### src/rtl/chronos_mem_pkg.sv
// Shared constants and helpers for the chronos memory arbiter slice.
package chronos_mem_pkg;

    // Originator tag stored per outstanding backend request.
    typedef enum logic {
        TAG_IMEM = 1'b0,
        TAG_DMEM = 1'b1
    } mem_tag_e;

    localparam logic MEM_RW_READ  = 1'b0;
    localparam logic MEM_RW_WRITE = 1'b1;

    // Unlocked arbitration: a lone requester wins; with both pending dmem
    // wins unless imem has been starved up to the limit.
    function automatic mem_tag_e arb_pick(
        input logic imem_val,
        input logic dmem_val,
        input logic starved
    );
        mem_tag_e pick;
        if (imem_val && !dmem_val) begin
            pick = TAG_IMEM;
        end else if (!imem_val && dmem_val) begin
            pick = TAG_DMEM;
        end else if (imem_val && dmem_val && starved) begin
            pick = TAG_IMEM;
        end else begin
            pick = TAG_DMEM;
        end
        return pick;
    endfunction

endpackage

### src/rtl/chronos_tag_fifo.sv
// In-order tag FIFO: remembers which requester owns each outstanding
// backend transaction so responses can be routed back in order.
module chronos_tag_fifo #(
    parameter int WIDTH = 1,
    parameter int DEPTH = 4
) (
    input  logic             clk,
    input  logic             rst,
    input  logic             push,
    input  logic [WIDTH-1:0] push_data,
    input  logic             pop,
    output logic [WIDTH-1:0] head,
    output logic             full,
    output logic             empty
);

    localparam int AW = (DEPTH > 1) ? $clog2(DEPTH) : 1;
    localparam int CW = $clog2(DEPTH + 1);

    logic [WIDTH-1:0] mem_r [DEPTH];
    logic [AW-1:0]    wr_ptr_r;
    logic [AW-1:0]    rd_ptr_r;
    logic [CW-1:0]    count_r;
    logic             push_ok_s;
    logic             pop_ok_s;

    // Guarded handshakes: a push into a full FIFO or a pop of an empty one is ignored.
    always_comb begin
        full      = (count_r == CW'(DEPTH));
        empty     = (count_r == {CW{1'b0}});
        push_ok_s = push && !full;
        pop_ok_s  = pop && !empty;
        head      = mem_r[rd_ptr_r];
    end

    // Storage write at the tail.
    always_ff @(posedge clk or negedge rst) begin
        if (!rst) begin
            mem_r <= '{default: '0};
        end else if (push_ok_s) begin
            mem_r[wr_ptr_r] <= push_data;
        end else begin
            mem_r <= mem_r;
        end
    end

    // Wrapping read/write pointers and occupancy count.
    always_ff @(posedge clk or negedge rst) begin
        if (!rst) begin
            wr_ptr_r <= {AW{1'b0}};
            rd_ptr_r <= {AW{1'b0}};
            count_r  <= {CW{1'b0}};
        end else begin
            if (push_ok_s) begin
                wr_ptr_r <= (wr_ptr_r == AW'(DEPTH - 1)) ? {AW{1'b0}} : wr_ptr_r + AW'(1);
            end
            if (pop_ok_s) begin
                rd_ptr_r <= (rd_ptr_r == AW'(DEPTH - 1)) ? {AW{1'b0}} : rd_ptr_r + AW'(1);
            end
            case ({push_ok_s, pop_ok_s})
                2'b10:   count_r <= count_r + CW'(1);
                2'b01:   count_r <= count_r - CW'(1);
                default: count_r <= count_r;
            endcase
        end
    end

endmodule

### src/rtl/chronos_mem_arbiter.sv
// Shares one backend memory port between instruction fetch (imem) and
// data (dmem) streams: dmem priority, imem anti-starvation, grant lock
// while the backend stalls, and in-order response routing via a tag FIFO.
module chronos_mem_arbiter
    import chronos_mem_pkg::*;
#(
    parameter int ADDR_W          = 32,
    parameter int DATA_W          = 32,
    parameter int MAX_OUTSTANDING = 4,
    parameter int STARVE_LIMIT    = 3
) (
    input  logic              clk,
    input  logic              rst,
    input  logic              imem_req_val,
    input  logic [ADDR_W-1:0] imem_req_addr,
    output logic              imem_req_rdy,
    output logic              imem_resp_val,
    output logic [DATA_W-1:0] imem_resp_data,
    input  logic              dmem_req_val,
    input  logic              dmem_req_rw,
    input  logic [ADDR_W-1:0] dmem_req_addr,
    input  logic [DATA_W-1:0] dmem_req_wdata,
    output logic              dmem_req_rdy,
    output logic              dmem_resp_val,
    output logic [DATA_W-1:0] dmem_resp_data,
    output logic              mem_req_val,
    output logic              mem_req_rw,
    output logic [ADDR_W-1:0] mem_req_addr,
    output logic [DATA_W-1:0] mem_req_wdata,
    input  logic              mem_req_rdy,
    input  logic              mem_resp_val,
    input  logic [DATA_W-1:0] mem_resp_data,
    output logic              err
);

    localparam int SW = $clog2(STARVE_LIMIT + 1);

    logic          lock_r;
    mem_tag_e      lock_tag_r;
    logic [SW-1:0] starve_cnt_r;
    logic          err_r;

    mem_tag_e      grant_s;
    logic          starved_s;
    logic          granted_val_s;
    logic          accept_s;
    logic          pop_s;
    logic          fifo_full_s;
    logic          fifo_empty_s;
    logic          fifo_head_s;
    mem_tag_e      head_tag_s;

    chronos_tag_fifo #(
        .WIDTH (1),
        .DEPTH (MAX_OUTSTANDING)
    ) u_tag_fifo (
        .clk       (clk),
        .rst       (rst),
        .push      (accept_s),
        .push_data (grant_s),
        .pop       (pop_s),
        .head      (fifo_head_s),
        .full      (fifo_full_s),
        .empty     (fifo_empty_s)
    );

    // Grant selection: a stalled request keeps its grant, otherwise arbitrate.
    always_comb begin
        starved_s = (starve_cnt_r == SW'(STARVE_LIMIT));
        if (lock_r) begin
            grant_s = lock_tag_r;
        end else begin
            grant_s = arb_pick(imem_req_val, dmem_req_val, starved_s);
        end
    end

    // Zero-latency request mux towards the backend; fetches are always reads.
    always_comb begin
        case (grant_s)
            TAG_IMEM: begin
                granted_val_s = imem_req_val;
                mem_req_rw    = MEM_RW_READ;
                mem_req_addr  = imem_req_addr;
                mem_req_wdata = {DATA_W{1'b0}};
            end
            TAG_DMEM: begin
                granted_val_s = dmem_req_val;
                mem_req_rw    = dmem_req_rw;
                mem_req_addr  = dmem_req_addr;
                mem_req_wdata = dmem_req_wdata;
            end
            default: begin
                granted_val_s = 1'b0;
                mem_req_rw    = MEM_RW_READ;
                mem_req_addr  = {ADDR_W{1'b0}};
                mem_req_wdata = {DATA_W{1'b0}};
            end
        endcase
    end

    // Handshakes and response routing; rst gating keeps every valid/ready low in reset.
    always_comb begin
        mem_req_val    = rst && granted_val_s && !fifo_full_s;
        accept_s       = mem_req_val && mem_req_rdy;
        imem_req_rdy   = accept_s && (grant_s == TAG_IMEM);
        dmem_req_rdy   = accept_s && (grant_s == TAG_DMEM);
        head_tag_s     = mem_tag_e'(fifo_head_s);
        pop_s          = rst && mem_resp_val && !fifo_empty_s;
        imem_resp_val  = pop_s && (head_tag_s == TAG_IMEM);
        dmem_resp_val  = pop_s && (head_tag_s == TAG_DMEM);
        imem_resp_data = mem_resp_data;
        dmem_resp_data = mem_resp_data;
        err            = err_r;
    end

    // Grant lock: hold the current grant while the backend refuses it.
    always_ff @(posedge clk or negedge rst) begin
        if (!rst) begin
            lock_r     <= 1'b0;
            lock_tag_r <= TAG_IMEM;
        end else if (mem_req_val && !mem_req_rdy) begin
            lock_r     <= 1'b1;
            lock_tag_r <= grant_s;
        end else begin
            lock_r     <= 1'b0;
            lock_tag_r <= lock_tag_r;
        end
    end

    // Anti-starvation counter: counts dmem wins while imem waits, saturating.
    always_ff @(posedge clk or negedge rst) begin
        if (!rst) begin
            starve_cnt_r <= {SW{1'b0}};
        end else if (!imem_req_val || imem_req_rdy) begin
            starve_cnt_r <= {SW{1'b0}};
        end else if (dmem_req_rdy && !starved_s) begin
            starve_cnt_r <= starve_cnt_r + SW'(1);
        end else begin
            starve_cnt_r <= starve_cnt_r;
        end
    end

    // Sticky error: a backend response with nothing outstanding.
    always_ff @(posedge clk or negedge rst) begin
        if (!rst) begin
            err_r <= 1'b0;
        end else if (mem_resp_val && fifo_empty_s) begin
            err_r <= 1'b1;
        end else begin
            err_r <= err_r;
        end
    end

endmodule
### config.mk
export PLATFORM = asap7
export DESIGN_NAME = chronos_mem_arbiter
export DESIGN_NICKNAME = d
export VERILOG_FILES = /design/src/rtl/chronos_mem_pkg.sv /design/src/rtl/chronos_tag_fifo.sv /design/src/rtl/chronos_mem_arbiter.sv
export SDC_FILE = /design/constraint.sdc
export NUM_CORES = 1
export LEC_CHECK = 0
export BUFFER_PORTS_ARGS = -buffer_cell BUFx4_ASAP7_75t_R
export CORE_ASPECT_RATIO = 2
export CORE_UTILIZATION = 25
export CORNER = BC
export CTS_BUF_LIST = BUFx16f_ASAP7_75t_R
export CTS_CLUSTER_DIAMETER = 10
export DETAILED_ROUTE_END_ITERATION = 10
export HOLD_SLACK_MARGIN = 3.0
export PLACE_DENSITY_LB_ADDON = 0.05
export SLEW_MARGIN = 15
export SYNTH_ARGS = -nofsm -noshare
export SYNTH_HDL_FRONTEND = slang
export SYNTH_SLANG_ARGS = --single-unit
export TNS_END_PERCENT = 1
### constraint.sdc
# times in ps, capacitances in fF
create_clock -name clk -period 160 [get_ports clk]
set_input_delay 32 -clock clk [delete_from_list [all_inputs] [get_ports clk]]
set_output_delay 32 -clock clk [all_outputs]
set_load 2 [all_outputs]
======== Word-level counts from Yosys, hierarchy flattened ========
Cells that the tools add are included.
operators by class
  bitwise logic cells ..................... 4
  reduce and logical (&&, ||, !) cells .... 29
  add/sub/neg operators ................... 5
  mux-type cells .......................... 20
  eq/ne operators ......................... 6
  magnitude comparators ................... 3
operators by type and width
  operator                                                     number
  one-hot mux 32 bit (2 select lines)                          2
  logical AND 1 bit                                            19
  equality test 2 bit (second input constant)                  4
  two-way mux 1 bit                                            8
  two-way mux 2 bit                                            4
  adder 2 x 1 -> 2 bit (second input constant)                 3
  >= comparator 3 bit (second input constant)                  2
  logical NOT 1 bit                                            6
  inverter 2 -> 3 bit                                          2
  one-hot mux 3 bit (2 select lines)                           1
  bitwise mux 4 bit                                            1
  one-hot mux 1 bit (2 select lines)                           2
  nonzero test 2 bit                                           2
  adder 3 x 1 -> 3 bit (second input constant)                 1
  equality test 3 bit (second input constant)                  1
  logical NOT 3 bit                                            1
  less-than comparator 3 x 1 -> 1 bit (second input constant)  1
  subtractor 3 x 1 -> 3 bit (second input constant)            1
  binary-select mux 1 bit (select 2 bit)                       1
  demux 1 bit (select 2 bit)                                   1
  equality test 2 x 1 -> 1 bit (second input constant)         1
  inverter 1 bit                                               2
  logical OR 1 bit                                             1
word-level totals
  output and inout bits ................... 135
  bits in registers ....................... 16

======== Longest topological paths before layout ========
Gate-level depths: netlist of run 1.
  word-level depth ........................ 15
  depth in mapped cells ................... 6
  gate-level depth less buffers ........... 4

======== Hierarchy ========
A second synthesis of run 1 with hierarchy kept.
second synthesis, totals
  cells, all modules ...................... 280
  area total of the unflattened synthesis .. 28.941 um2
modules (own cells, without submodules)
  module               area an instance (um2)  cells each  sequential area each (um2)  instances
  chronos_mem_arbiter  19.610                  214         1.895                       1
  chronos_tag_fifo     9.331                   66          4.170                       1

======== Worst setup path before layout of run 1 ========
No wires, ideal clock.
  kind .................................... register -> output
  start point ............................. register lock_r
  end point ............................... output port mem_req_addr[0]
  stages on the path, launching flop included .. 6
  data arrival time ....................... 144.0 ps
  setup slack ............................. -16.0 ps
  path through ............................ DFFASRHQNx1 > AND2x2 > AO22x1 > BUFx3 > BUFx3 > AO21x1
between the ends
  word-level cells in the longest chain between the ends .. 3
RTL lines
  element                                RTL line                    source
  start: declaration                     chronos_mem_arbiter.sv:38   logic lock_r;
  start signal: assignment               chronos_mem_arbiter.sv:119  lock_r <= 1'b0;
  start signal: assignment               chronos_mem_arbiter.sv:122  lock_r <= 1'b1;
  start signal: assignment               chronos_mem_arbiter.sv:125  lock_r <= 1'b0;
  two-way mux 1 bit *                    chronos_mem_arbiter.sv:70   if (lock_r) begin
  inverter 1 bit                         chronos_mem_arbiter.sv:79   case (grant_s)
  one-hot mux 32 bit (2 select lines) *  chronos_mem_arbiter.sv:79
  end: declaration                       chronos_mem_arbiter.sv:28   output logic [ADDR_W-1:0] mem_req_addr,
Every way passes the cells marked *; elsewhere a longest branch is shown, timed or not.

======== Worst setup path after layout of run 1 ========
  start point ............................. register lock_r
  end point ............................... output port mem_req_addr[17]
The elaborated chain is that of the path after synthesis.

==> results.cfg, run 1 <==
[cells_and_area]
diodes = 0
final_util_pct = 44.8
final_cell_mix = BUFx4, AND2x2, BUFx3
final_cell_area_um2 = 52.0
nFillCells = 638
fin_nets = 578
regArea_um2 = 6.07
syn_to_final_growth_pct = 74.9
layout_commonest_cell = BUFx4
layout-drive-gt1-share_pct = 71.5
multi_input_area_um2 = 17.4

[clock_network]
ctsHoldBuffers = 0
insertion_delay_ps = 28
clock_path_buffers = 2
cts_buffers = 3
cts-root-buf = BUFx16f
cts_tree = done
clk_pin_slew_ps = 7
h-tree-depth = 1
clock_sinks = 16

[worst_setup_path]
worst_ep_required_time_ps = 128
regToRegSetupSlack_ps = -14
critPathKind = reg -> out
r2r_cells = 6
start_kind = flop
critPathArrivalTime_ps = 189
endpoint_kind = output port
r2r_end = u_tag_fifo.mem_r[1]
r2r_start = lock_tag_r
cp_max_fo = 8

[detailed_routing]
routed_wl_um = 1030
via_per_inst = 5.36
routedWlPerCell_um = 1.86
firstDrtPassIters = 3
vias = 2968
postRouteAntennaNets = 0
drc_errors = 0
first_iter_violations = 48

[global_route]
overflow = 0
grt_max_degree = 21
grt_pass1_vias = 2964
track_usage_pct = 7.35
grt_pass1_wl_um = 1560

[floorplanning]
num_io_pins = 270
dieArea_um2 = 169
die_h_um = 17.4
row_count = 56
die_x_um = 9.71
core-area_um2 = 116
start_util_pct = 25.6

[synth]
ys_ff_latch = 16
synth_cell_type_count = 32
ys_seq_area_share_pct = 20.4
ys_warn_count = 1
syn_inst = 280
syn_avg_cell_area_um2 = 0.106
netlist_area_um2 = 29.7

[placement]
dpl_cell_area_um2 = 49.3
hpwlAfterDp_um = 881
gp_congestion = 0.538
port_buffers = 173

[sta]
hold_viol_final = 0
holdWs_ps = 13.8
setup_ws_ps = -60.7
clock.fmax_ghz = 4.53
min_period_ps = 221
fin_skew_ps = 1.19
slew_headroom_pct = 86.3
setup_viol = 82
rsz0062_at_grt = yes
maxSlewViolCount = 0
worst_pin_slew_ps = 44.0
fin_setup_tns_ps = -3933
timing.final.crit_share_pct = 138

[pwr]
ir_drop_mv = 6.42
p_leak_nw = 35.5
p_per_area_nw_per_um2 = 27700
totalPowerFinal_mw = 1.44

[run_status]
status = finished, violations left
violations = negative setup slack

[flow_run]
drv_cap = 0

[min_path]
hold_path_class = in -> async
Yosys cell counts (all sizes together):
library cell | n | share of area, %
NOR3 | 1 | 0.54
OA21 | 5 | 1.7
AND5 | 3 | 1.2
OR3 | 4 | 1.2
OA211 | 2 | 0.78
BUF | 79 | 20
INV | 15 | 2.2
AO22 | 1 | 0.44
NAND2 | 3 | 0.88
AOI21 | 3 | 1.2
OA31 | 1 | 0.74
AOI211 | 3 | 1.8
OR2 | 1 | 0.29
AO31 | 1 | 0.78
AO211 | 2 | 1.6
AND4 | 3 | 1.0
TIEHI | 1 | 0.15
NOR2 | 5 | 1.5
AO21 | 37 | 11
OAI21 | 5 | 2.0
AND3 | 5 | 1.6
OR5 | 1 | 0.39
DFFASRHQN | 16 | 20
OR4 | 6 | 2.1
AND2 | 70 | 21
AOI22 | 1 | 0.49
XNOR2 | 6 | 3.4
layer usage:
metal	GRT usage, %	vias to the layer above	routed length (um)
M1	-	1158	-
M2	13.2	1412	338
M3	14.8	214	472
M4	2.45	135	88
M5	5.02	49	118
M6	1.08	0	15
M7	0	-	0
sequential cells by signal (all words and copies together) (netlist names):
signal               cells
u_tag_fifo.mem_r         4
u_tag_fifo.count_r       3
lock_r                   1
starve_cnt_r             2
u_tag_fifo.rd_ptr_r      2
err                      1
u_tag_fifo.wr_ptr_r      2
lock_tag_r               1
layout make-up:
class	count	share of cell area [%]
tie	16	1.35
tap	112	6.28
multi-input combinational	169	33.4
clock inverter	1	0.112
inverter	15	1.29
sequential	16	11.7
timing repair buffer	222	44.0
clock buffer	3	1.85
worst max-delay path by stage:
stage	to	slack, ps	from
CTS	mem_req_addr[30]	-61	lock_r
global placement	mem_req_addr[30]	-32	imem_req_val
global route	mem_req_wdata[23]	-67	lock_r
detailed placement	mem_req_addr[27]	-33	imem_req_val
finish	mem_req_addr[17]	-61	lock_r
floorplan	mem_req_addr[21]	-11	lock_r
where the power goes:
group / internal, mW / switching [mW]
clock: 0.173 / 0.0681
combinational: 0.570 / 0.354
sequential: 0.224 / 0.0537
total: 0.967 / 0.476
worst max-delay path: stages, from the launching register on:
cell,delay (ps)
DFFASRHQNx1,44
AND2x2,18
AOI22x1,10
BUFx6f,18
BUFx12f,15
AND2x2,15
AO21x1,15
BUFx4,19
metrics by stage:
stage | setup WS (ps) | cells
after global placement | -31.6 | 545
after global routing | -67.3 | 554
after CTS | -61.1 | 554
final | -60.7 | 554
after floorplan | -11.0 | 295
after detailed placement | -32.6 | 545
timing repair:
action / CTS / global route
cloned: 4 / 0
setup buffers: 1 / 0
gates resized for setup: 39 / 6
setup endpoints to repair: 83 / 84
pin swaps: 12 / 3
logic make-up (layout without fill, tap and decap cells):
group           Yosys count  in the layout  share of synthesized area [%]
other cells               1             16                          0.147
xor+xnor                  6              6                           3.38
buf+inv                  94            241                           22.4
compound gates           61             61                           22.3
flops                    16             16                           20.4
simple gates            102            102                           31.4
Note: power is estimated with default switching activity, not from simulation.
==> run 2, diff against run 1 <==
--- a/config.mk
+++ b/config.mk
@@ -13,7 +13,6 @@
 export CTS_CLUSTER_DIAMETER = 10
 export DETAILED_ROUTE_END_ITERATION = 10
 export HOLD_SLACK_MARGIN = 3.0
-export PLACE_DENSITY_LB_ADDON = 0.05
 export SLEW_MARGIN = 15
 export SYNTH_ARGS = -nofsm -noshare
 export SYNTH_HDL_FRONTEND = slang
==> run 2 against run 1 <==
Sequential power hardly changed. Count of clock-buffer cells in the layout stayed put. Sequential share of layout area shrank 0.37 points. The flow still finishes with violations (negative setup slack).
==> results.cfg, run 2 (same netlist as run 1, synthesis figures left out) <==
[floorplanning]
num_io_pins = 270
start_util_pct = 25.6
die_x_um = 9.71
core-area_um2 = 116
row_count = 56
die_h_um = 17.4
dieArea_um2 = 169

[run_status]
violations = negative setup slack
status = finished, violations left

[clock_network]
clock_sinks = 16
clk_pin_slew_ps = 8
insertion_delay_ps = 28
cts_tree = done
clock_path_buffers = 2
h-tree-depth = 1
cts-root-buf = BUFx16f
cts_buffers = 3

[worst_setup_path]
start_kind = flop
worst-path-buf-inv = 4
path_cells = AND2x2, AOI22x1, BUFx6f, BUFx12f, BUFx6f, AND2x2, BUFx4
cpMaxStageDelayCell = DFFASRHQNx1
regToRegSetupSlack_ps = -20
cp_top_family = buffers and inverters
critPathArrivalTime_ps = 193
endpoint_kind = output port
r2r_cells = 7
cp_max_fo = 8
cp.depth = 7
worst_ep_required_time_ps = 128
slowest_delay_ps = 45
critPathKind = reg -> out

[global_route]
grt_max_degree = 35
overflow = 0
track_usage_pct = 7.36
grt_pass1_vias = 2947
grt_pass1_wl_um = 1570

[detailed_routing]
wl_m2_um = 304
firstDrtPassIters = 4
wl_m4_um = 117
first_iter_violations = 24
vias = 2954
dr_wl_m3_um = 565
drc_errors = 0
routedWlPerCell_um = 1.99
routed_wl_um = 1100
via_per_inst = 5.35
postRouteAntennaNets = 0

[sta]
worst_pin_slew_ps = 42.2
min_period_ps = 225
setup_ws_ps = -65.5
setup_viol = 82
hold_viol_final = 0
maxSlewViolCount = 0
timing.final.crit_share_pct = 141
clock.fmax_ghz = 4.44
fin_setup_tns_ps = -4235
rsz0062_at_grt = yes
holdWs_ps = 15.9
slew_headroom_pct = 86.8
fin_skew_ps = 1.49

[pwr]
p_leak_nw = 38.5
ir_drop_mv = 7.39
totalPowerFinal_mw = 1.45
p_per_area_nw_per_um2 = 27100

[cells_and_area]
diodes = 0
syn_to_final_growth_pct = 80.6
layout-drive-gt1-share_pct = 71.1
fin_nets = 576
layout_commonest_cell = BUFx4
final_cell_mix = BUFx4, AND2x2, AO21x1
reg.largest.list = u_tag_fifo.mem_r x4, u_tag_fifo.count_r x3
largest_register_ffs = 4
regMostFlops = u_tag_fifo.mem_r

[min_path]
hold_path_class = in -> async

[placement]
gp_congestion = 0.564
hpwlAfterDp_um = 944
port_buffers = 173

[flow_run]
drv_cap = 0
-- run 2: where the power goes --
group / switching, mW / internal [mW] / leakage (nW)
Sequential: 0.0524 / 0.224 / 1.90
Combinational: 0.358 / 0.579 / 35.6
Clock: 0.0673 / 0.173 / 1.01
Total: 0.478 / 0.976 / 38.5
-- run 2: what timing repair did --
action,in CTS,in global routing
hold buffers,0,0
pin swaps,5,14
endpoints found under the setup margin,82,82
endpoints found under the hold margin,0,0
cloned,0,4
gates resized for setup,11,70
setup buffers,0,1
-- run 2: path summary, 6_finish.rpt --
kind                                     start                    end
max                                     lock_r      mem_req_wdata[28]
min                                        rst                    err
max reg2reg                             lock_r    u_tag_fifo.mem_r[1]
min reg2reg                u_tag_fifo.mem_r[3]    u_tag_fifo.mem_r[3]
max in group asynchronous                  rst  u_tag_fifo.count_r[1]
min in group clk                  mem_resp_val                    err
-- run 2: routing by layer --
metal / vias up / GRT usage [%] / share of wire [%]
M1: 1157 / - / -
M2: 1422 / 11.4 / 28
M3: 212 / 16.3 / 51
M4: 143 / 3.41 / 11
M5: 20 / 4.63 / 10
M6: 0 / 0.149 / 0.18
M7: - / 0 / 0
-- run 2: through the flow --
stage | util [%] | setup slack [ps] | cells | cell area (um2)
after floorplan | - | -11.0 | 295 | 30.9
after global placement | 42.5 | -31.1 | 543 | 49.3
after detailed placement | 42.5 | -32.3 | 543 | 49.3
after CTS | 43.6 | -62.8 | 547 | 50.6
after global routing | 46.3 | -69.4 | 552 | 53.7
final | 46.3 | -65.5 | 552 | 53.7
-- run 2: cell type report --
| type | instances | area, um2 |
|---|---|---|
| Inverter | 15 | 0.671 |
| Sequential cell | 16 | 6.07 |
| Clock inverter | 1 | 0.0583 |
| Multi-Input combinational cell | 169 | 18.2 |
| Tie cell | 16 | 0.700 |
| Timing Repair Buffer | 220 | 23.8 |
| Clock buffer | 3 | 0.962 |
| Tap cell | 112 | 3.27 |
| Fill cell | 590 | 62.3 |
